==> config.mk <==
export PLATFORM = asap7
export DESIGN_NAME = rf_wb_arbiter
export DESIGN_NICKNAME = d
export VERILOG_FILES = /design/src/rtl/rf_wb_pkg.sv /design/src/rtl/rf_wb_fifo.sv /design/src/rtl/rf_wb_arbiter.sv
export SDC_FILE = /design/constraint.sdc
export NUM_CORES = 1
export LEC_CHECK = 0
export ABC_AREA = 0
export BUFFER_PORTS_ARGS = -buffer_cell BUFx2_ASAP7_75t_R
export CAP_MARGIN = 5
export CORE_MARGIN = 1
export CORE_UTILIZATION = 57
export CORNER = TC
export DETAILED_ROUTE_END_ITERATION = 8
export GPL_TIMING_DRIVEN = 0
export HOLD_SLACK_MARGIN = 10.0
export PLACE_DENSITY = 0.86
export REMOVE_ABC_BUFFERS = 1
export SLEW_MARGIN = 20
export SYNTH_ARGS = -nofsm -noshare
export SYNTH_HDL_FRONTEND = slang
export SYNTH_HIERARCHICAL = 1
export SYNTH_MINIMUM_KEEP_SIZE = 0
export SYNTH_SLANG_ARGS = --single-unit
==> constraint.sdc <==
# times in ps, capacitances in fF
create_clock -name clk -period 400 [get_ports clk]
set_clock_uncertainty 20 [all_clocks]
set_input_delay 40 -clock clk [delete_from_list [all_inputs] [get_ports clk]]
set_output_delay 40 -clock clk [all_outputs]
set_load 2 [all_outputs]
==> src/rtl/rf_wb_pkg.sv <==
// rtl/rf_wb_pkg.sv - shared widths, write-buffer entry type and constants
// for the register-file writeback arbiter.
package rf_wb_pkg;

  localparam int RF_AW = 5;
  localparam int RF_DW = 32;

  typedef struct packed {
    logic [RF_AW-1:0] ad;
    logic [RF_DW-1:0] wd;
  } wb_entry_t;

  localparam logic [RF_AW-1:0] REG_ZERO = '0;

endpackage

==> src/rtl/rf_wb_fifo.sv <==
// rtl/rf_wb_fifo.sv - in-order write buffer for multi-cycle results;
// head is valid whenever empty is low.
module rf_wb_fifo
  import rf_wb_pkg::*;
#(
  parameter int DEPTH = 2
) (
  input  logic      clk,
  input  logic      rst,
  input  logic      push,
  input  wb_entry_t din,
  input  logic      pop,
  output logic      full,
  output logic      empty,
  output wb_entry_t head
);

  localparam int PW = (DEPTH > 1) ? $clog2(DEPTH) : 1;
  localparam int CW = $clog2(DEPTH + 1);

  wb_entry_t         mem_q [DEPTH];
  wb_entry_t         mem_d [DEPTH];
  logic [PW-1:0]     wr_ptr_q, wr_ptr_d;
  logic [PW-1:0]     rd_ptr_q, rd_ptr_d;
  logic [CW-1:0]     count_q, count_d;

  function automatic logic [PW-1:0] ptr_next(input logic [PW-1:0] p);
    return (p == PW'(DEPTH - 1)) ? '0 : p + PW'(1);
  endfunction

  assign full  = (count_q == CW'(DEPTH));
  assign empty = (count_q == '0);
  assign head  = mem_q[rd_ptr_q];

  always_comb begin
    mem_d    = mem_q;
    wr_ptr_d = wr_ptr_q;
    rd_ptr_d = rd_ptr_q;
    count_d  = count_q;
    if (push) begin
      mem_d[wr_ptr_q] = din;
      wr_ptr_d        = ptr_next(wr_ptr_q);
    end
    if (pop) begin
      rd_ptr_d = ptr_next(rd_ptr_q);
    end
    case ({push, pop})
      2'b10:   count_d = count_q + CW'(1);
      2'b01:   count_d = count_q - CW'(1);
      default: count_d = count_q;
    endcase
  end

  always_ff @(posedge clk or posedge rst) begin
    if (rst) begin
      mem_q    <= '{default: '0};
      wr_ptr_q <= '0;
      rd_ptr_q <= '0;
      count_q  <= '0;
    end else begin
      mem_q    <= mem_d;
      wr_ptr_q <= wr_ptr_d;
      rd_ptr_q <= rd_ptr_d;
      count_q  <= count_d;
    end
  end

endmodule

==> src/rtl/rf_wb_arbiter.sv <==
// rtl/rf_wb_arbiter.sv - register-file write-port arbiter with busy scoreboard;
// RF_WB_BYPASS_EN enables zero-latency direct writes of mc results when idle.
module rf_wb_arbiter
  import rf_wb_pkg::*;
#(
  parameter int ADDRESS_WIDTH = RF_AW,
  parameter int DATA_WIDTH    = RF_DW,
  parameter int BUF_DEPTH     = 2
) (
  input  logic                     clk,
  input  logic                     rst,
  input  logic                     pipe_we,
  input  logic [ADDRESS_WIDTH-1:0] pipe_ad,
  input  logic [DATA_WIDTH-1:0]    pipe_wd,
  input  logic                     mc_valid,
  input  logic [ADDRESS_WIDTH-1:0] mc_ad,
  input  logic [DATA_WIDTH-1:0]    mc_wd,
  output logic                     mc_ready,
  input  logic                     iss_valid,
  input  logic [ADDRESS_WIDTH-1:0] iss_rd,
  input  logic [ADDRESS_WIDTH-1:0] rs1,
  input  logic [ADDRESS_WIDTH-1:0] rs2,
  input  logic [ADDRESS_WIDTH-1:0] rd_q,
  output logic                     busy_rs1,
  output logic                     busy_rs2,
  output logic                     busy_rd,
  output logic                     WE3,
  output logic [ADDRESS_WIDTH-1:0] AD3,
  output logic [DATA_WIDTH-1:0]    WD3
);

  localparam int NREG = 2 ** ADDRESS_WIDTH;

  logic [NREG-1:0]          busy_q, busy_d;
  logic                     fifo_full, fifo_empty;
  wb_entry_t                fifo_head;
  wb_entry_t                fifo_din;
  logic                     push, pop, bypass;
  logic                     commit_mc;
  logic [ADDRESS_WIDTH-1:0] commit_ad;

  assign mc_ready = !rst && !fifo_full;
  assign fifo_din = '{ad: mc_ad, wd: mc_wd};

`ifdef RF_WB_BYPASS_EN
  assign bypass = !rst && !pipe_we && fifo_empty && mc_valid;
`else
  assign bypass = 1'b0;
`endif

  assign push = mc_valid && mc_ready && !bypass;
  assign pop  = !rst && !pipe_we && !fifo_empty;

  // Buffered results retire either by popping the head or by the bypass path.
  always_comb begin
    commit_mc = 1'b0;
    commit_ad = '0;
    WE3       = 1'b0;
    AD3       = '0;
    WD3       = '0;
    if (!rst) begin
      if (pipe_we) begin
        WE3 = (pipe_ad != REG_ZERO);
        AD3 = pipe_ad;
        WD3 = pipe_wd;
      end else if (!fifo_empty) begin
        commit_mc = 1'b1;
        commit_ad = fifo_head.ad;
        WE3       = (fifo_head.ad != REG_ZERO);
        AD3       = fifo_head.ad;
        WD3       = fifo_head.wd;
      end else if (bypass) begin
        commit_mc = 1'b1;
        commit_ad = mc_ad;
        WE3       = (mc_ad != REG_ZERO);
        AD3       = mc_ad;
        WD3       = mc_wd;
      end
    end
  end

  // Clear first so that a same-edge issue to the retiring register keeps it busy.
  always_comb begin
    busy_d = busy_q;
    if (commit_mc) begin
      busy_d[commit_ad] = 1'b0;
    end
    if (iss_valid) begin
      busy_d[iss_rd] = 1'b1;
    end
    busy_d[0] = 1'b0;
  end

  always_ff @(posedge clk or posedge rst) begin
    if (rst) begin
      busy_q <= '0;
    end else begin
      busy_q <= busy_d;
    end
  end

  assign busy_rs1 = busy_q[rs1];
  assign busy_rs2 = busy_q[rs2];
  assign busy_rd  = busy_q[rd_q];

  rf_wb_fifo #(
    .DEPTH (BUF_DEPTH)
  ) u_fifo (
    .clk   (clk),
    .rst   (rst),
    .push  (push),
    .din   (fifo_din),
    .pop   (pop),
    .full  (fifo_full),
    .empty (fifo_empty),
    .head  (fifo_head)
  );

  a_iss_not_busy : assert property (@(posedge clk) disable iff (rst)
    !(iss_valid && busy_q[iss_rd] && !(commit_mc && commit_ad == iss_rd)));

  a_pipe_not_busy : assert property (@(posedge clk) disable iff (rst)
    !(pipe_we && pipe_ad != REG_ZERO && busy_q[pipe_ad]));

endmodule

==> asap7_excerpts/config.mk <==
# Some lines of asap7/config.mk
# The design's config.mk overrides what is set with ?=.
export DONT_USE_CELLS          = *x1p*_ASAP7* *xp*_ASAP7*
export DONT_USE_CELLS          += SDF* ICG*
export MIN_ROUTING_LAYER       ?= M2
export MIN_CLK_ROUTING_LAYER   ?= M4
export MAX_ROUTING_LAYER       ?= M7
==> asap7_excerpts/tech.lef <==
# Some lines of asap7/lef/asap7_tech_1x_201209.lef
LAYER M1
  TYPE ROUTING ;
  DIRECTION VERTICAL ;
  PITCH 0.036 ;
  WIDTH 0.018 ;
END M1
LAYER M2
  TYPE ROUTING ;
  DIRECTION HORIZONTAL ;
  WIDTH 0.018 ;
  PITCH 0.045 0.036 ;
END M2
LAYER M3
  TYPE ROUTING ;
  DIRECTION VERTICAL ;
  PITCH 0.036 ;
  WIDTH 0.018 ;
END M3
LAYER M4
  TYPE ROUTING ;
  DIRECTION HORIZONTAL ;
  PITCH 0.048 ;
  WIDTH 0.024 ;
END M4
LAYER M5
  TYPE ROUTING ;
  DIRECTION VERTICAL ;
  PITCH 0.048 ;
  WIDTH 0.024 ;
END M5
LAYER M6
  TYPE ROUTING ;
  DIRECTION HORIZONTAL ;
  PITCH 0.064 ;
  WIDTH 0.032 ;
END M6
LAYER M7
  TYPE ROUTING ;
  DIRECTION VERTICAL ;
  PITCH 0.064 ;
  WIDTH 0.032 ;
  TYPE ROUTING ;
  DIRECTION VERTICAL ;
END M7
# Some lines of asap7/lef/asap7sc7p5t_28_R_1x_220121a.lef
SITE asap7sc7p5t
  CLASS CORE ;
  SIZE 0.054 BY 0.270 ;
END asap7sc7p5t
==> asap7_excerpts/setRC.tcl <==
# Some lines of asap7/setRC.tcl
# Resistance in kohm and capacitance in fF, per um of wire. Final timing uses extracted values instead.
set_layer_rc -layer M2 -resistance 4.62311E-02 -capacitance 1.84542E-01
set_layer_rc -layer M3 -resistance 3.63251E-02 -capacitance 1.53955E-01
set_layer_rc -layer M4 -resistance 2.03083E-02 -capacitance 1.89434E-01
set_layer_rc -layer M5 -resistance 1.93005E-02 -capacitance 1.71593E-01
set_layer_rc -layer M6 -resistance 1.18619E-02 -capacitance 1.76146E-01
set_layer_rc -layer M7 -resistance 1.25311E-02 -capacitance 1.47030E-01
set_wire_rc -signal -resistance 3.23151E-02 -capacitance 1.73323E-01
set_wire_rc -clock -resistance 5.13971E-02 -capacitance 1.44549E-01
==> asap7_excerpts/cells.lib <==
/* An excerpt, not the whole library; the values are those that the flow read. It holds, for a
   selection of cell families, the type with the most instances after synthesis of run 1. It also
   covers part of the worst setup path after layout of run 1. Some of that path's arcs have their
   delay table, in full. Units and nominal conditions, the same in each file, are given once. Other
   cells, attributes and tables are omitted. */
/* asap7/lib/NLDM/asap7sc7p5t_INVBUF_RVT_TT_nldm_220122.lib.gz */
library (asap7sc7p5t_INVBUF_RVT_TT_nldm_211120) {
  delay_model : table_lookup;
  capacitive_load_unit (1,ff);
  leakage_power_unit : "1pW";
  time_unit : "1ps";
  voltage_unit : "1V";
  input_threshold_pct_fall : 50;
  input_threshold_pct_rise : 50;
  nom_temperature : 25;
  nom_voltage : 0.7;
  output_threshold_pct_fall : 50;
  output_threshold_pct_rise : 50;
  slew_lower_threshold_pct_fall : 10;
  slew_lower_threshold_pct_rise : 10;
  slew_upper_threshold_pct_fall : 90;
  slew_upper_threshold_pct_rise : 90;
  operating_conditions (PVT_0P7V_25C) {
    process : 1;
    temperature : 25;
    voltage : 0.7;
  }
  lu_table_template (delay_template_7x7_x1) {
    variable_1 : input_net_transition;
    variable_2 : total_output_net_capacitance;
  }
  cell (BUFx3_ASAP7_75t_R) {
    area : 0.08748;
    pin (Y) {
      direction : output;
      function : "A";
      timing () {
        related_pin : "A";
        timing_sense : positive_unate;
        timing_type : combinational;
        cell_rise (delay_template_7x7_x1) {
          index_1 ("5, 10, 20, 40, 80, 160, 320");
          index_2 ("1.44, 2.88, 5.76, 11.52, 23.04, 46.08, 92.16");
          values ( \
            "15.3359, 17.743, 21.9643, 29.8402, 45.2127, 75.7325, 136.685", \
            "17.108, 19.5031, 23.7218, 31.6066, 46.9681, 77.5072, 138.462", \
            "20.3993, 22.7706, 26.961, 34.7612, 50.1283, 80.6707, 141.619", \
            "25.6271, 28.069, 32.3295, 40.228, 55.5787, 85.9752, 146.954", \
            "32.6833, 35.2581, 39.5581, 47.4627, 62.842, 93.3083, 154.336", \
            "41.9449, 44.8229, 49.3642, 57.2867, 72.6131, 103.187, 164.469", \
            "53.6869, 56.99, 62.0785, 70.2437, 85.4655, 115.86, 176.886" \
          );
        }
      }
    }
    pin (A) {
      direction : input;
      capacitance : 0.62959;
    }
  }
  cell (INVx8_ASAP7_75t_R) {
    area : 0.1458;
    pin (Y) {
      direction : output;
      function : "!A";
      timing () {
        related_pin : "A";
        timing_sense : negative_unate;
        timing_type : combinational;
        cell_fall (delay_template_7x7_x1) {
          index_1 ("5, 10, 20, 40, 80, 160, 320");
          index_2 ("5.76, 11.52, 23.04, 46.08, 92.16, 184.32, 368.64");
          values ( \
            "6.02523, 8.46187, 13.2697, 22.819, 41.8789, 80.0491, 156.379", \
            "7.63751, 10.2272, 15.1179, 24.5528, 43.5797, 81.736, 158.039", \
            "9.94705, 13.3265, 18.5526, 28.0653, 47.0798, 85.258, 161.507", \
            "12.9758, 17.6664, 24.704, 35.2353, 54.2503, 92.396, 168.591", \
            "16.8451, 23.3935, 33.096, 47.3367, 68.9732, 107.041, 183.292", \
            "21.7351, 30.5408, 43.8776, 63.523, 92.5812, 135.423, 211.993", \
            "27.2904, 39.5492, 58.0677, 84.9283, 124.825, 183.462, 270.099" \
          );
        }
      }
    }
    pin (A) {
      direction : input;
      capacitance : 4.61057;
    }
  }
}
/* asap7/lib/NLDM/asap7sc7p5t_OA_RVT_TT_nldm_211120.lib.gz */
library (asap7sc7p5t_OA_RVT_TT_nldm_211120) {
  cell (OA21x2_ASAP7_75t_R) {
    area : 0.10206;
    leakage_power () {
      value : 177.822;
    }
    pin (Y) {
      direction : output;
      function : "(A1 * B) + (A2 * B)";
    }
    pin (A1) {
      direction : input;
      capacitance : 0.554684;
    }
    pin (A2) {
      direction : input;
      capacitance : 0.584891;
    }
    pin (B) {
      direction : input;
      capacitance : 0.572654;
    }
  }
}
/* asap7/lib/NLDM/asap7sc7p5t_SEQ_RVT_TT_nldm_220123.lib */
library (asap7sc7p5t_SEQ_RVT_TT_nldm_220123) {
  cell (DFFASRHQNx1_ASAP7_75t_R) {
    area : 0.37908;
    leakage_power () {
      value : 288.555;
    }
    pin (QN) {
      direction : output;
      function : "IQN";
    }
    pin (CLK) {
      direction : input;
      capacitance : 0.462899;
    }
    pin (D) {
      direction : input;
      capacitance : 0.561679;
    }
    pin (RESETN) {
      direction : input;
      capacitance : 0.73979;
    }
    pin (SETN) {
      direction : input;
      capacitance : 1.07945;
    }
    ff (IQN,IQNN) {
      clear : "!SETN";
      clocked_on : "CLK";
      next_state : "!D";
      preset : "!RESETN";
    }
  }
}
/* asap7/lib/NLDM/asap7sc7p5t_SIMPLE_RVT_TT_nldm_211120.lib.gz */
library (asap7sc7p5t_SIMPLE_RVT_TT_nldm_211120) {
  lu_table_template (delay_template_7x7_x1) {
    variable_1 : input_net_transition;
    variable_2 : total_output_net_capacitance;
  }
  cell (NAND2x1_ASAP7_75t_R) {
    area : 0.08748;
    leakage_power () {
      value : 91.2355;
    }
    pin (Y) {
      direction : output;
      function : "(!A) + (!B)";
    }
    pin (A) {
      direction : input;
      capacitance : 0.990183;
    }
    pin (B) {
      direction : input;
      capacitance : 0.990331;
    }
  }
  cell (NOR2x1_ASAP7_75t_R) {
    area : 0.08748;
    pin (Y) {
      direction : output;
      function : "(!A * !B)";
      timing () {
        related_pin : "B";
        timing_sense : negative_unate;
        timing_type : combinational;
        cell_rise (delay_template_7x7_x1) {
          index_1 ("5, 10, 20, 40, 80, 160, 320");
          index_2 ("0.72, 1.44, 2.88, 5.76, 11.52, 23.04, 46.08");
          values ( \
            "8.21993, 11.1629, 16.8677, 28.0452, 50.4656, 95.2178, 184.709", \
            "9.71345, 12.7294, 18.3724, 29.6078, 52.0548, 96.8005, 186.4", \
            "12.2779, 15.8252, 21.623, 32.8967, 55.2697, 99.886, 189.438", \
            "15.6756, 20.4139, 27.8606, 39.4473, 61.8779, 106.531, 195.971", \
            "19.9003, 26.358, 36.3008, 51.8688, 75.5422, 120.47, 208.914", \
            "25.2662, 33.8815, 47.4124, 68.0857, 99.8104, 147.629, 237.408", \
            "31.9081, 43.0836, 61.2083, 89.1961, 132.093, 195.567, 292.277" \
          );
        }
      }
    }
    pin (A) {
      direction : input;
      capacitance : 1.00136;
    }
    pin (B) {
      direction : input;
      capacitance : 1.01718;
    }
  }
}
**Cells and area after synthesis of run 1, for the excerpt's cell types**

Instances and area:

| cell | number | total area (µm²) |
|---|---|---|
| OA21x2 | 117 | 11.941 |
| DFFASRHQNx1 | 109 | 41.320 |
| NAND2x1 | 99 | 8.661 |
| NOR2x1 | 23 | 2.012 |
| BUFx3 | 15 | 1.312 |
| INVx8 | 1 | 0.146 |
| types not in the excerpt (23) | 393 | 36.683 |
| total | 757 | 102.075 |

**Worst setup path after layout of run 1, arc by arc**

Loads are pin plus wire capacitance. Wire resistance can move a delay away from a plain table lookup.

- Path type: reg2reg
- Launch clock arrival: 65.3 ps

Arc by arc:

| cell | timing arc | edge in and out | wire delay to the input (ps) | input transition (ps) | fanout | load capacitance (fF) | cell delay (ps) |
|---|---|---|---|---|---|---|---|
| DFFASRHQNx1 | CLK -> QN | rise -> rise | 0.0 | 29.3 | 2 | 1.83 | 66.3 |
| BUFx3 | A -> Y | rise -> rise | 0.3 | 30.2 | 4 | 3.21 | 25.8 |
| INVx1 | A -> Y | rise -> fall | 0.6 | 14.6 | 2 | 2.19 | 14.0 |
| AND2x2 | A -> Y | fall -> fall | 0.1 | 18.6 | 1 | 1.31 | 24.6 |
| NOR2x1 | B -> Y | fall -> rise | 0.1 | 9.5 | 2 | 1.62 | 13.2 |
| AND2x2 | B -> Y | rise -> rise | 0.2 | 20.6 | 6 | 11.26 | 44.5 |
| INVx8 | A -> Y | rise -> fall | 1.6 | 56.9 | 40 | 33.36 | 30.2 |
| NOR2x2 | B -> Y | fall -> rise | 1.7 | 48.0 | 37 | 30.67 | 70.4 |
| OA21x2 | A2 -> Y | rise -> rise | 18.4 | 161.9 | 1 | 0.65 | 44.9 |

- Arrival time: 422.2 ps
- Data required time: 428.1 ps
- Slack: 5.9 ps

==> summary.txt, run 1 <==
Outcome
  • Status: finished, final reports clean

Global routing
  • Total track usage: around an eighth
  • Vias in the first global route: roughly 8.3k
  • Largest net degree at the start of global routing: 41
  • Overflow after GRT: 0
  • First-pass GRT wire length: 3920 µm

Logic synthesis
  • Adder-cell share of the synthesized area: 0%
  • Post-synthesis compound-gate area fraction: 28.5%
  • Synth unique cells: 29
  • Sequential fraction of the synthesis area: approximately two fifths
  • Average cell area after synthesis: 0.135 µm²
  • Top-area cell type share of the netlist area: between 40% and 50%
  • Top-count cell post-synth: OA21x2
  • Seq cells post-synth: 109
  • Simple-gate share of the synthesized area: 20.0%
  • Mapped Cells: about 760
  • Post-synth top flop: DFFASRHQNx1
  • XOR/XNOR share of the synthesized area: 0.628%
  • Area contributors post-synth: DFFASRHQNx1 40%, OA21x2 12%, NAND2x1 8.5%, AO21x1 4.8%, AO32x1 4.3%
  • Ys async rst share: between 90% and 100%
  • Post-synth top area cell: DFFASRHQNx1
  • Largest family of logic cells by synthesized area: compound AO/OA/AOI/OAI gates
  • Ys Warns: 33
  • Most frequent cells after synthesis: 117 x OA21x2, 109 x DFFASRHQNx1, 99 x NAND2x1
  • Cell Area, Synth: 102 µm²

Setup path
  • CP Capture Type: register
  • Crit path buf inv count: 3
  • Highest-delay cell along the critical path: NOR2x2
  • Critical path type: register to register
  • Req. time, crit path: 428 ps
  • Setup crit start kind: register
  • Crit path max fanout: 40
  • Cell breakdown of the critical path: BUFx3 > INVx1 > AND2x2 > NOR2x1 > AND2x2 > INVx8 > NOR2x2 > OA21x2
  • Worst path max stage delay: 70 ps
  • Top cell family by delay on the critical path: simple AND/OR/NAND/NOR gates
  • Most used cell, CP: AND2x2
  • Crit path DAT: 422 ps

Detailed routing
  • Wl on M2: 748 µm
  • M4 wire length: 365 µm
  • M3 WL: between 1000 and 1500 µm
  • Final ANT Viol Nets: 0
  • Via/cell ratio: 7.39
  • Initial DRC count: 280
  • Pre-antenna DRT Iters: 4
  • Residual DRC: 0
  • WL final: 2560 µm
  • Via count: 8,976
  • WL/cell: 2.10 µm

Timing
  • Min Clock Period, post-route: 394 ps
  • Max Clock Freq: between 2000 and 3000 MHz
  • Worst Tran Pin Value: ~160 ps
  • Final hold violation count: 0
  • Worst slew margin: 49.2%
  • Fin. max-slew vios: 0
  • Setup violations, final: 0
  • Final Cycle Share: 98.5%

Pwr
  • Leak Pwr: 0.0953 µW
  • VDD IR-drop max: 4.56 mV
  • PD cells: 13,600 mW/mm²

Clock tree
  • Clock Tree Buf Depth: 2
  • CTS Sinks: 109
  • Root buf cell: BUFx4
  • Worst skew pair latency: 66 ps
  • Clock H-tree levels: 3
  • Total CTS buffers: 9
  • Clock-pin slew on the worst setup and hold paths: 31 ps
  • CTS tree: built

Cells and area
  • Layout Cells excl Fill: 1,214
  • Area grow syn2layout: 26.2%
  • Antenna diode count: 0
  • Share of cells above drive strength 1: between 40 and 50%
  • Layout net count: 1,211
  • Design Area, Final: between 100 and 150 µm²

Floorplan
  • Die ar.: 237 µm²
  • Die X: 15.4 µm
  • Core ar.: 176 µm²
  • Die Y: 15.4 µm
  • Core Rows: 49
  • Starting Density: between 50 and 60%
  • I/O Pins: ~140

Placed design
  • Final HPWL DP: 1690 µm
  • Port Buffers: 140
  • Dpl cells: 1,063
  • DP Area: 117 µm²
  • Global placer's final weighted congestion: 0.635

Flow run
  • Maxcap violations: 0

Worst hold path
  • HP Class: input pin to register
## registers in the layout, summed over array words and instances (netlist names)
name,cells
u_fifo/mem_q,74
busy_q,31
u_fifo/count_q,2
u_fifo/rd_ptr_q,1
u_fifo/wr_ptr_q,1
## worst register-to-register path, stage delays in order (launching register included)
cell and delay (ps):
DFFASRHQNx1 66, BUFx3 26, INVx1 15, AND2x2 25
NOR2x1 13, AND2x2 45, INVx8 32, NOR2x2 72
OA21x2 63
## layout by cell type (no fill, tap or decap), drive strengths merged, types with 24 or more instances in the layout
cell type	count
BUF	307
OA21	117
DFFASRHQN	109
TIEHI	109
NAND2	100
INV	89
AO21	56
OR3	50
AO32	38
OAI21	32
NOR2	27
OA211	24
## stage by stage
stage          power [µW]  hold WS [ps]  setup slack (ps)  setup TNS [ps]  util [%]
3_3_place_gp         1430          48.2              -189          -16221      64.1
5_1_grt              1800          10.2             -1.33           -1.33      73.0
4_1_cts              1720          10.1             0.369               0      72.6
2_1_floorplan        1320          30.7              -107           -6666         -
6_report             1760          12.8              5.95               0      73.0
3_5_place_dp         1500          42.6             -2.23           -2.23      66.2
## final timing paths
| path | start | to | slack, ps | cells after the start |
|---|---|---|---|---|
| worst max-delay path | u_fifo/count_q[1]$_DFFE_PP0P_ | u_fifo/mem_q[22]$_DFFE_PP0P_ | 6 | 8 |
| worst min-delay path | iss_rd[3] | busy_q[23]$_DFF_PP0_ | 13 | 4 |
| worst max register to register | u_fifo/count_q[1]$_DFFE_PP0P_ | u_fifo/mem_q[22]$_DFFE_PP0P_ | 6 | 8 |
| worst min register to register | busy_q[28]$_DFF_PP0_ | busy_q[28]$_DFF_PP0_ | 48 | 2 |
| max in group asynchronous | rst | busy_q[28]$_DFF_PP0_ | 254 | 5 |
| min in group asynchronous | rst | u_fifo/mem_q[57]$_DFFE_PP0P_ | 20 | 5 |
## power breakdown
group          leakage [µW]  internal, µW  switching [µW]
sequential           0.0210           547             114
combinational        0.0723           490             434
clock               0.00199          67.4             103
total                0.0953          1100             651
## layout make-up
class	instances	area (µm²)
Clock inverter	3	0.219
Sequential cell	109	41.3
Timing Repair Buffer	295	24.0
Tap cell	98	2.86
Multi-Input combinational cell	502	50.3
Inverter	86	3.91
Tie cell	109	4.77
Fill cell	730	47.7
Clock buffer	12	1.40
## per-layer routing
metal	global-route usage (%)	part of all wire [%]	vias to the layer above
M1	-	-	3231
M2	27.5	29	4752
M3	27.6	53	889
M4	3.39	14	104
M5	3.47	3.6	0
M6	0	0	0
M7	0	0	-
## cells by family after synthesis
family          Yosys count
compound gates          274
simple gates            224
buf+inv                 144
flops                   109
xor+xnor                  4
other cells               2
## what timing repair did
item / CTS / global route
gates cloned: 0 / 0
endpoints found under the setup margin: 17 / 26
hold buffers: 121 / 4
hold endpoints to repair: 162 / 4
resized for setup: 2 / 0
setup buffers: 5 / 7
pin swaps: 1 / 2
No activity file was read; power rests on OpenSTA's default activity.
==> run 2: changes to the inputs <==
--- a/config.mk
+++ b/config.mk
@@ -10,10 +10,11 @@
 export CAP_MARGIN = 5
 export CORE_MARGIN = 1
-export CORE_UTILIZATION = 57
+export CORE_UTILIZATION = 59
 export CORNER = TC
+export CTS_BUF_LIST = BUFx8_ASAP7_75t_R
 export DETAILED_ROUTE_END_ITERATION = 8
 export GPL_TIMING_DRIVEN = 0
 export HOLD_SLACK_MARGIN = 10.0
-export PLACE_DENSITY = 0.86
+export PLACE_DENSITY = 0.89
 export REMOVE_ABC_BUFFERS = 1
 export SLEW_MARGIN = 20
==> constraint.sdc (replaced) <==
# times in ps, capacitances in fF
create_clock -name clk -period 400 [get_ports clk]
set_clock_uncertainty 20 [all_clocks]
set_input_delay 60 -clock clk [delete_from_list [all_inputs] [get_ports clk]]
set_output_delay 60 -clock clk [all_outputs]
set_load 2 [all_outputs]
==> summary.txt, run 2 (same netlist as run 1, synthesis figures left out) <==
Outcome
  • Status: finished, final reports clean

Setup path
  • Critical path type: input pin to output pin
  • CP Capture Type: output pin
  • Req. time, crit path: 320 ps (-108 ps)
  • Crit path DAT: 315 ps (-107 ps)
  • Crit path max fanout: 30 (-25%)
  • Setup crit start kind: input pin

Timing
  • Fin Hold WS: 22.4 ps (+9.63 ps)
  • Min Clock Period, post-route: 395 ps (+0.990 ps)
  • Worst Tran Pin Value: 149 ps (-13.2 ps)
  • RSZ-0062 raised after global routing: no
  • Worst slew margin: 53.4% (+4.1 points)
  • Setup slack after layout: 4.96 ps (-0.990 ps)
  • Final Cycle Share: 98.8% (+0.25 points)
  • Setup violations, final: 0 (unchanged)
  • Final hold violation count: 0 (unchanged)
  • Max Clock Freq: 2530 MHz (-0.25%)
  • Fin. max-slew vios: 0 (unchanged)
  • Final TNS setup: 0 ps (unchanged)

Clock tree
  • Total CTS buffers: 9 (unchanged)
  • Clock H-tree levels: 3 (unchanged)
  • Root buf cell: BUFx8
  • Clock Tree Buf Depth: 2 (unchanged)
  • CTS Sinks: 109 (unchanged)
  • CTS tree: built
  • Clock-pin slew on the worst setup and hold paths: 21 ps (-9 ps)
  • Worst skew pair latency: 56 ps (-10 ps)

Cells and area
  • Biggest regs: u_fifo/mem_q x74, busy_q x31, u_fifo/count_q x2
  • Most frequent cells in the layout: 177 x BUFx2, 117 x OA21x2, 109 x DFFASRHQNx1, 109 x TIEHIx1, 99 x NAND2x1
  • Layout fillers: 738 (+1.1%)
  • Multi-input logic area: 50.3 µm² (unchanged)
  • Area grow syn2layout: 20.6%
  • Antenna diode count: 0 (unchanged)
  • Largest register FFs: 74 (unchanged)
  • Storage cell area: 41.3 µm² (unchanged)
  • Layout net count: 1,122 (-7.3%)
  • Share of cells above drive strength 1: 38.8% (-4.9 points)
  • Most flops, register: u_fifo/mem_q
  • Commonest non-fill, non-tap cell in the layout: BUFx2

Placed design
  • DP Worst Slack: -21.9 ps (-19.6 ps)
  • Final HPWL DP: 1720 µm (+1.8%)
  • Port Buffers: 140 (unchanged)
  • Global placer's final weighted congestion: 0.644 (+1.5%)

Flow run
  • Maxcap violations: 0 (unchanged)

Pwr
  • Leak Pwr: 0.0901 µW (-5.4%)
  • VDD IR-drop max: 4.81 mV (+5.4%)
  • PD cells: 14,300 mW/mm² (+5.1%)

Floorplan
  • I/O Pins: 141 (unchanged)
  • Starting Density: 60.0% (+2.2 points)
  • Core Rows: 48 (-2.0%)
  • Die ar.: 230 µm² (-3.0%)
  • Core ar.: 170 µm² (-3.6%)
  • Die Y: 15.2 µm (-1.5%)
  • Die X: 15.2 µm (-1.5%)

Detailed routing
  • Pre-antenna DRT Iters: 4 (unchanged)
  • Via/cell ratio: 7.54 (+2.0%)
  • Residual DRC: 0 (unchanged)
  • Final ANT Viol Nets: 0 (unchanged)
  • WL final: 2420 µm (-5.3%)
  • WL/cell: 2.15 µm (+2.3%)
  • Initial DRC count: 279 (-0.36%)
  • Via count: 8,477 (-5.6%)

Worst hold path
  • HP Class: input pin to register

Global routing
  • First-pass GRT wire length: 3810 µm (-2.6%)
  • Overflow after GRT: 0 (unchanged)
  • Vias in the first global route: 7,857 (-5.4%)
  • Total track usage: 12.8% (+0.017 points)
  • Largest net degree at the start of global routing: 41 (unchanged)
==> run 2: cell types whose count changed in the layout (fill, tap and decap cells not counted), moves of 2 or more <==
cell	change
BUFx12f	+3
BUFx6f	+2
BUFx8	+11
INVx3	-2
BUFx2	-89
BUFx4	-9
BUFx3	-3
BUFx10	-3
==> run 2: final timing paths <==
path / slack [ps] / cells past startpoint / end / from
max in group asynchronous: 222 / 5 / busy_q[4]$_DFF_PP0_ / rst
worst min register to register: 49 / 2 / busy_q[13]$_DFF_PP0_ / busy_q[13]$_DFF_PP0_
min in group asynchronous: 26 / 3 / u_fifo/mem_q[57]$_DFFE_PP0P_ / rst
worst min-delay path: 22 / 3 / u_fifo/mem_q[37]$_DFFE_PP0P_ / mc_wd[0]
worst max-delay path: 5 / 8 / WE3 / rst
worst max register to register: 10 / 10 / u_fifo/mem_q[41]$_DFFE_PP0P_ / u_fifo/count_q[1]$_DFFE_PP0P_
==> run 2: repair_timing <==
item	CTS	global route
gates resized for setup	2	1
endpoints found under the hold margin	41	0
pin swaps	0	4
setup buffers	5	4
hold buffers	38	0
setup endpoints to repair	1	1
==> run 2: metal layers <==
layer  track usage (%)  routed length (µm)
M2                27.3                 738
M3                27.1                1250
M4                3.43                 327
M5                4.40                 101
M6                   0                   2
M7                   0                   0
==> run 2: final cells by class <==
class	count	share of cell area, %
Clock buffer	11	1.56
Clock inverter	5	0.343
Inverter	86	3.17
Multi-Input combinational cell	502	40.8
Sequential cell	109	33.6
Tap cell	96	2.27
Tie cell	109	3.87
Timing Repair Buffer	206	14.4
==> run 2: worst max-delay path, cell delays in order <==
cell and delay [ps]:
BUFx2 14, BUFx2 30, INVx2 44, BUFx12f 38, BUFx12f 25, AO32x1 37
OR3x1 29, BUFx2 22
==> run 2: report_power, final <==
group / total, µW / switching [µW] / internal, µW
Clock: 211 / 112 / 99.6
Sequential: 661 / 112 / 549
Combinational: 892 / 423 / 469
==> run 2: per-stage QoR <==
step / utilization, % / area [µm²] / power (µW) / std cells
finish: 72.4 / 123 / 1760 / 1124
global route: 72.4 / 123 / 1810 / 1124
CTS: 72.1 / 123 / 1730 / 1120
detailed placement: 68.7 / 117 / 1510 / 1061
global placement: 66.5 / 113 / 1430 / 1042
floorplan: - / 100 / 1320 / 806
==> run 3: changes to the inputs <==
- CORE_UTILIZATION: 59 -> 53
- PLACE_DENSITY: 0.89 -> 0.84
- clock period: 400 -> 320 ps (I/O delays scaled with it)
==> summary.txt, run 3 (same netlist as run 1, synthesis figures left out) <==
Setup path
  • Crit path capture: WD3[1]
  • CP Capture Type: output pin
  • Setup crit start kind: register
  • Critical path type: register to output pin
  • CP startpoint: u_fifo/rd_ptr_q$_DFFE_PP0P_
  • RR Endpoint: u_fifo/mem_q[66]$_DFFE_PP0P_
  • Most used cell, CP: BUFx12f
  • Worst R2R Setup Slack: -1 ps (-11 ps)
  • Req. time, crit path: 252 ps (-68 ps)
  • Startpoint of the worst register-to-register path: u_fifo/count_q[1]$_DFFE_PP0P_
  • Reg2reg path depth: 11 (+1)
  • Crit path max fanout: 8 (-73%)
  • Highest-delay cell along the critical path: DFFASRHQNx1
  • Crit path DAT: 307 ps (-8 ps)
  • Worst path max stage delay: 69 ps (+25 ps)
  • Cell breakdown of the critical path: BUFx6f > BUFx12f > BUFx12f > BUFx12f > NAND2x2 > OA21x2 > AO32x1 > BUFx3

Clock tree
  • Clock H-tree levels: 3 (unchanged)
  • CTS Sinks: 109 (unchanged)
  • Root buf cell: BUFx8
  • Worst skew pair latency: 57 ps (about the same)
  • CTS tree: built
  • Clock Tree Buf Depth: 2 (unchanged)
  • Total CTS buffers: 9 (unchanged)
  • Clock-pin slew on the worst setup and hold paths: 24 ps (+2 ps)

Timing
  • Worst Tran Pin Value: 128 ps (-21.3 ps)
  • Max Clock Freq: roughly 2700 MHz
  • Fin Hold WS: 9.64 ps (-12.8 ps)
  • Final Cycle Share: 117%
  • RSZ-0062 raised after global routing: yes
  • Worst slew margin: 60.0% (+6.7 points)
  • Final TNS setup: -1641 ps (-1641 ps)
  • Setup slack after layout: -54.6 ps (-59.5 ps)
  • Final hold violation count: 0 (unchanged)
  • Setup violations, final: 42 (+42)
  • Min Clock Period, post-route: 375 ps
  • Fin. max-slew vios: 0 (unchanged)

Detailed routing
  • Initial DRC count: 265 (-5.0%)
  • WL final: 2670 µm (+10%)
  • Pre-antenna DRT Iters: 4 (unchanged)
  • Via count: 8,870 (+4.6%)
  • Final ANT Viol Nets: 0 (unchanged)
  • Residual DRC: 0 (unchanged)
  • Via/cell ratio: 7.45 (-1.3%)
  • WL/cell: 2.25 µm (+4.3%)

Worst hold path
  • HP Class: input pin to async pin

Global routing
  • First-pass GRT wire length: 3780 µm (-0.97%)
  • M3 GRT Util: 24.6% (-2.5 points)
  • Routing usage on M2: 25.3% (-2.0 points)
  • Overflow after GRT: 0 (unchanged)
  • GR peak layer: M2
  • Vias in the first global route: 7,827 (-0.38%)
  • Largest net degree at the start of global routing: 42 (+2.4%)
  • M4 GRT Util: 3.55% (+0.12 points)
  • Total track usage: 11.6% (-1.2 points)

Pwr
  • VDD IR-drop max: 5.40 mV (+12%)
  • Leak Pwr: 0.104 µW (+16%)
  • PD cells: 17,900 mW/mm² (+25%)

Placed design
  • Final HPWL DP: 1650 µm (-3.9%)
  • Dpl cells: 1,069 (+0.75%)
  • DP Area: 117 µm² (+0.35%)
  • Global placer's final weighted congestion: 0.630 (-2.2%)
  • Port Buffers: 140 (unchanged)

Cells and area
  • Layout Cells excl Fill: 1,191 (+6.0%)
  • Largest register FFs: 74 (unchanged)
  • Share of cells above drive strength 1: 43.5% (+4.7 points)
  • Biggest regs: u_fifo/mem_q x74, busy_q x31, u_fifo/count_q x2
  • Final core occ: 69.4% (-3.0 points)
  • Layout fillers: 782 (+6.0%)
  • Most flops, register: u_fifo/mem_q
  • Most frequent cells in the layout: 163 x BUFx2, 117 x OA21x2, 109 x DFFASRHQNx1, 109 x TIEHIx1, 90 x NAND2x1
  • Area grow syn2layout: 29.5%
  • Antenna diode count: 0 (unchanged)
  • Commonest non-fill, non-tap cell in the layout: BUFx2
  • Layout net count: 1,183 (+5.4%)
  • Design Area, Final: 132 µm² (+7.4%)

Floorplan
  • Core Rows: 51 (+6.3%)
  • Die Y: 15.9 µm (+4.8%)
  • Core ar.: 190 µm² (+12%)
  • Die ar.: 252 µm² (+9.8%)
  • Starting Density: 53.6% (-6.4 points)
  • Die X: 15.9 µm (+4.8%)
  • I/O Pins: 141 (unchanged)

Flow run
  • Maxcap violations: 0 (unchanged)

Outcome
  • Violated checks: negative setup slack
  • Status: complete, but fails checks
==> run 3: cell types whose count changed in the layout (fill, tap and decap cells not counted), moves of 8 or more <==
| cell | change |
|---|---|
| BUFx6f | +8 |
| NAND2x1 | -9 |
| BUFx2 | -14 |
| BUFx3 | +53 |
| BUFx12f | +10 |
| NAND2x2 | +9 |
==> run 3: worst min path at each step <==
stage | startpoint | to | slack [ps] | cells after the start
2_1_floorplan | mc_wd[0] | u_fifo/mem_q[37]$_DFFE_PP0P_ | 39 | 1
3_3_place_gp | busy_q[2]$_DFF_PP0_ | busy_q[2]$_DFF_PP0_ | 49 | 2
3_5_place_dp | busy_q[11]$_DFF_PP0_ | busy_q[11]$_DFF_PP0_ | 50 | 2
4_1_cts | mc_wd[31] | u_fifo/mem_q[68]$_DFFE_PP0P_ | 10 | 3
5_1_grt | mc_wd[21] | u_fifo/mem_q[58]$_DFFE_PP0P_ | 9 | 3
6_report | rst | u_fifo/mem_q[60]$_DFFE_PP0P_ | 10 | 3
==> run 3: critical path, delay by kind of cell, from the launching register on <==
| kind | cells | cell delay [ps] |
|---|---|---|
| buffers and inverters | 5 | 113 |
| AND/OR/NAND/NOR | 1 | 10 |
| flip-flops | 1 | 69 |
| AO/OA/AOI/OAI | 2 | 50 |
==> run 3: metal layers <==
layer	vias to the layer above	share of wire, %	wire length (µm)
M5	2	3.1	83
M4	89	15	413
M3	954	52	1400
M1	3177	-	-
M6	0	0	0
M2	4648	29	781
M7	-	0	0
==> run 3: where the power goes <==
part	total [µW]	leakage, µW	internal [µW]	switching [µW]
Clock	265	0.00304	110	155
Combinational	1270	0.0803	690	583
Sequential	828	0.0210	686	142
==> run 3: area by class of cell <==
type | instances | area, µm² | share of cell area, %
inverters | 86 | 4.23 | 3.20
repair buffers | 265 | 25.2 | 19.1
tie cells | 109 | 4.77 | 3.61
clock buffers | 9 | 1.57 | 1.19
repair inverters | 1 | 0.117 | 0.0883
well taps | 102 | 2.97 | 2.25
multi-input cells | 503 | 51.0 | 38.6
clock inverters | 7 | 0.933 | 0.706
flip-flops and latches | 109 | 41.3 | 31.3
==> run 3: repair_timing <==
action                                 in CTS  in global routing
endpoints found under the hold margin      56                 18
hold buffers                               43                 18
gates cloned                                4                  5
gates resized for setup                    53                 46
pin swaps                                  37                 27
setup buffers                              30                  7
setup endpoints to repair                 140                115
==> run 3: stage by stage <==
step	setup WS, ps	power, µW
after floorplan	-195	1640
after global placement	-277	1750
after detailed placement	-106	1880
after CTS	-43.2	2260
after global routing	-58.5	2420
final	-54.6	2370
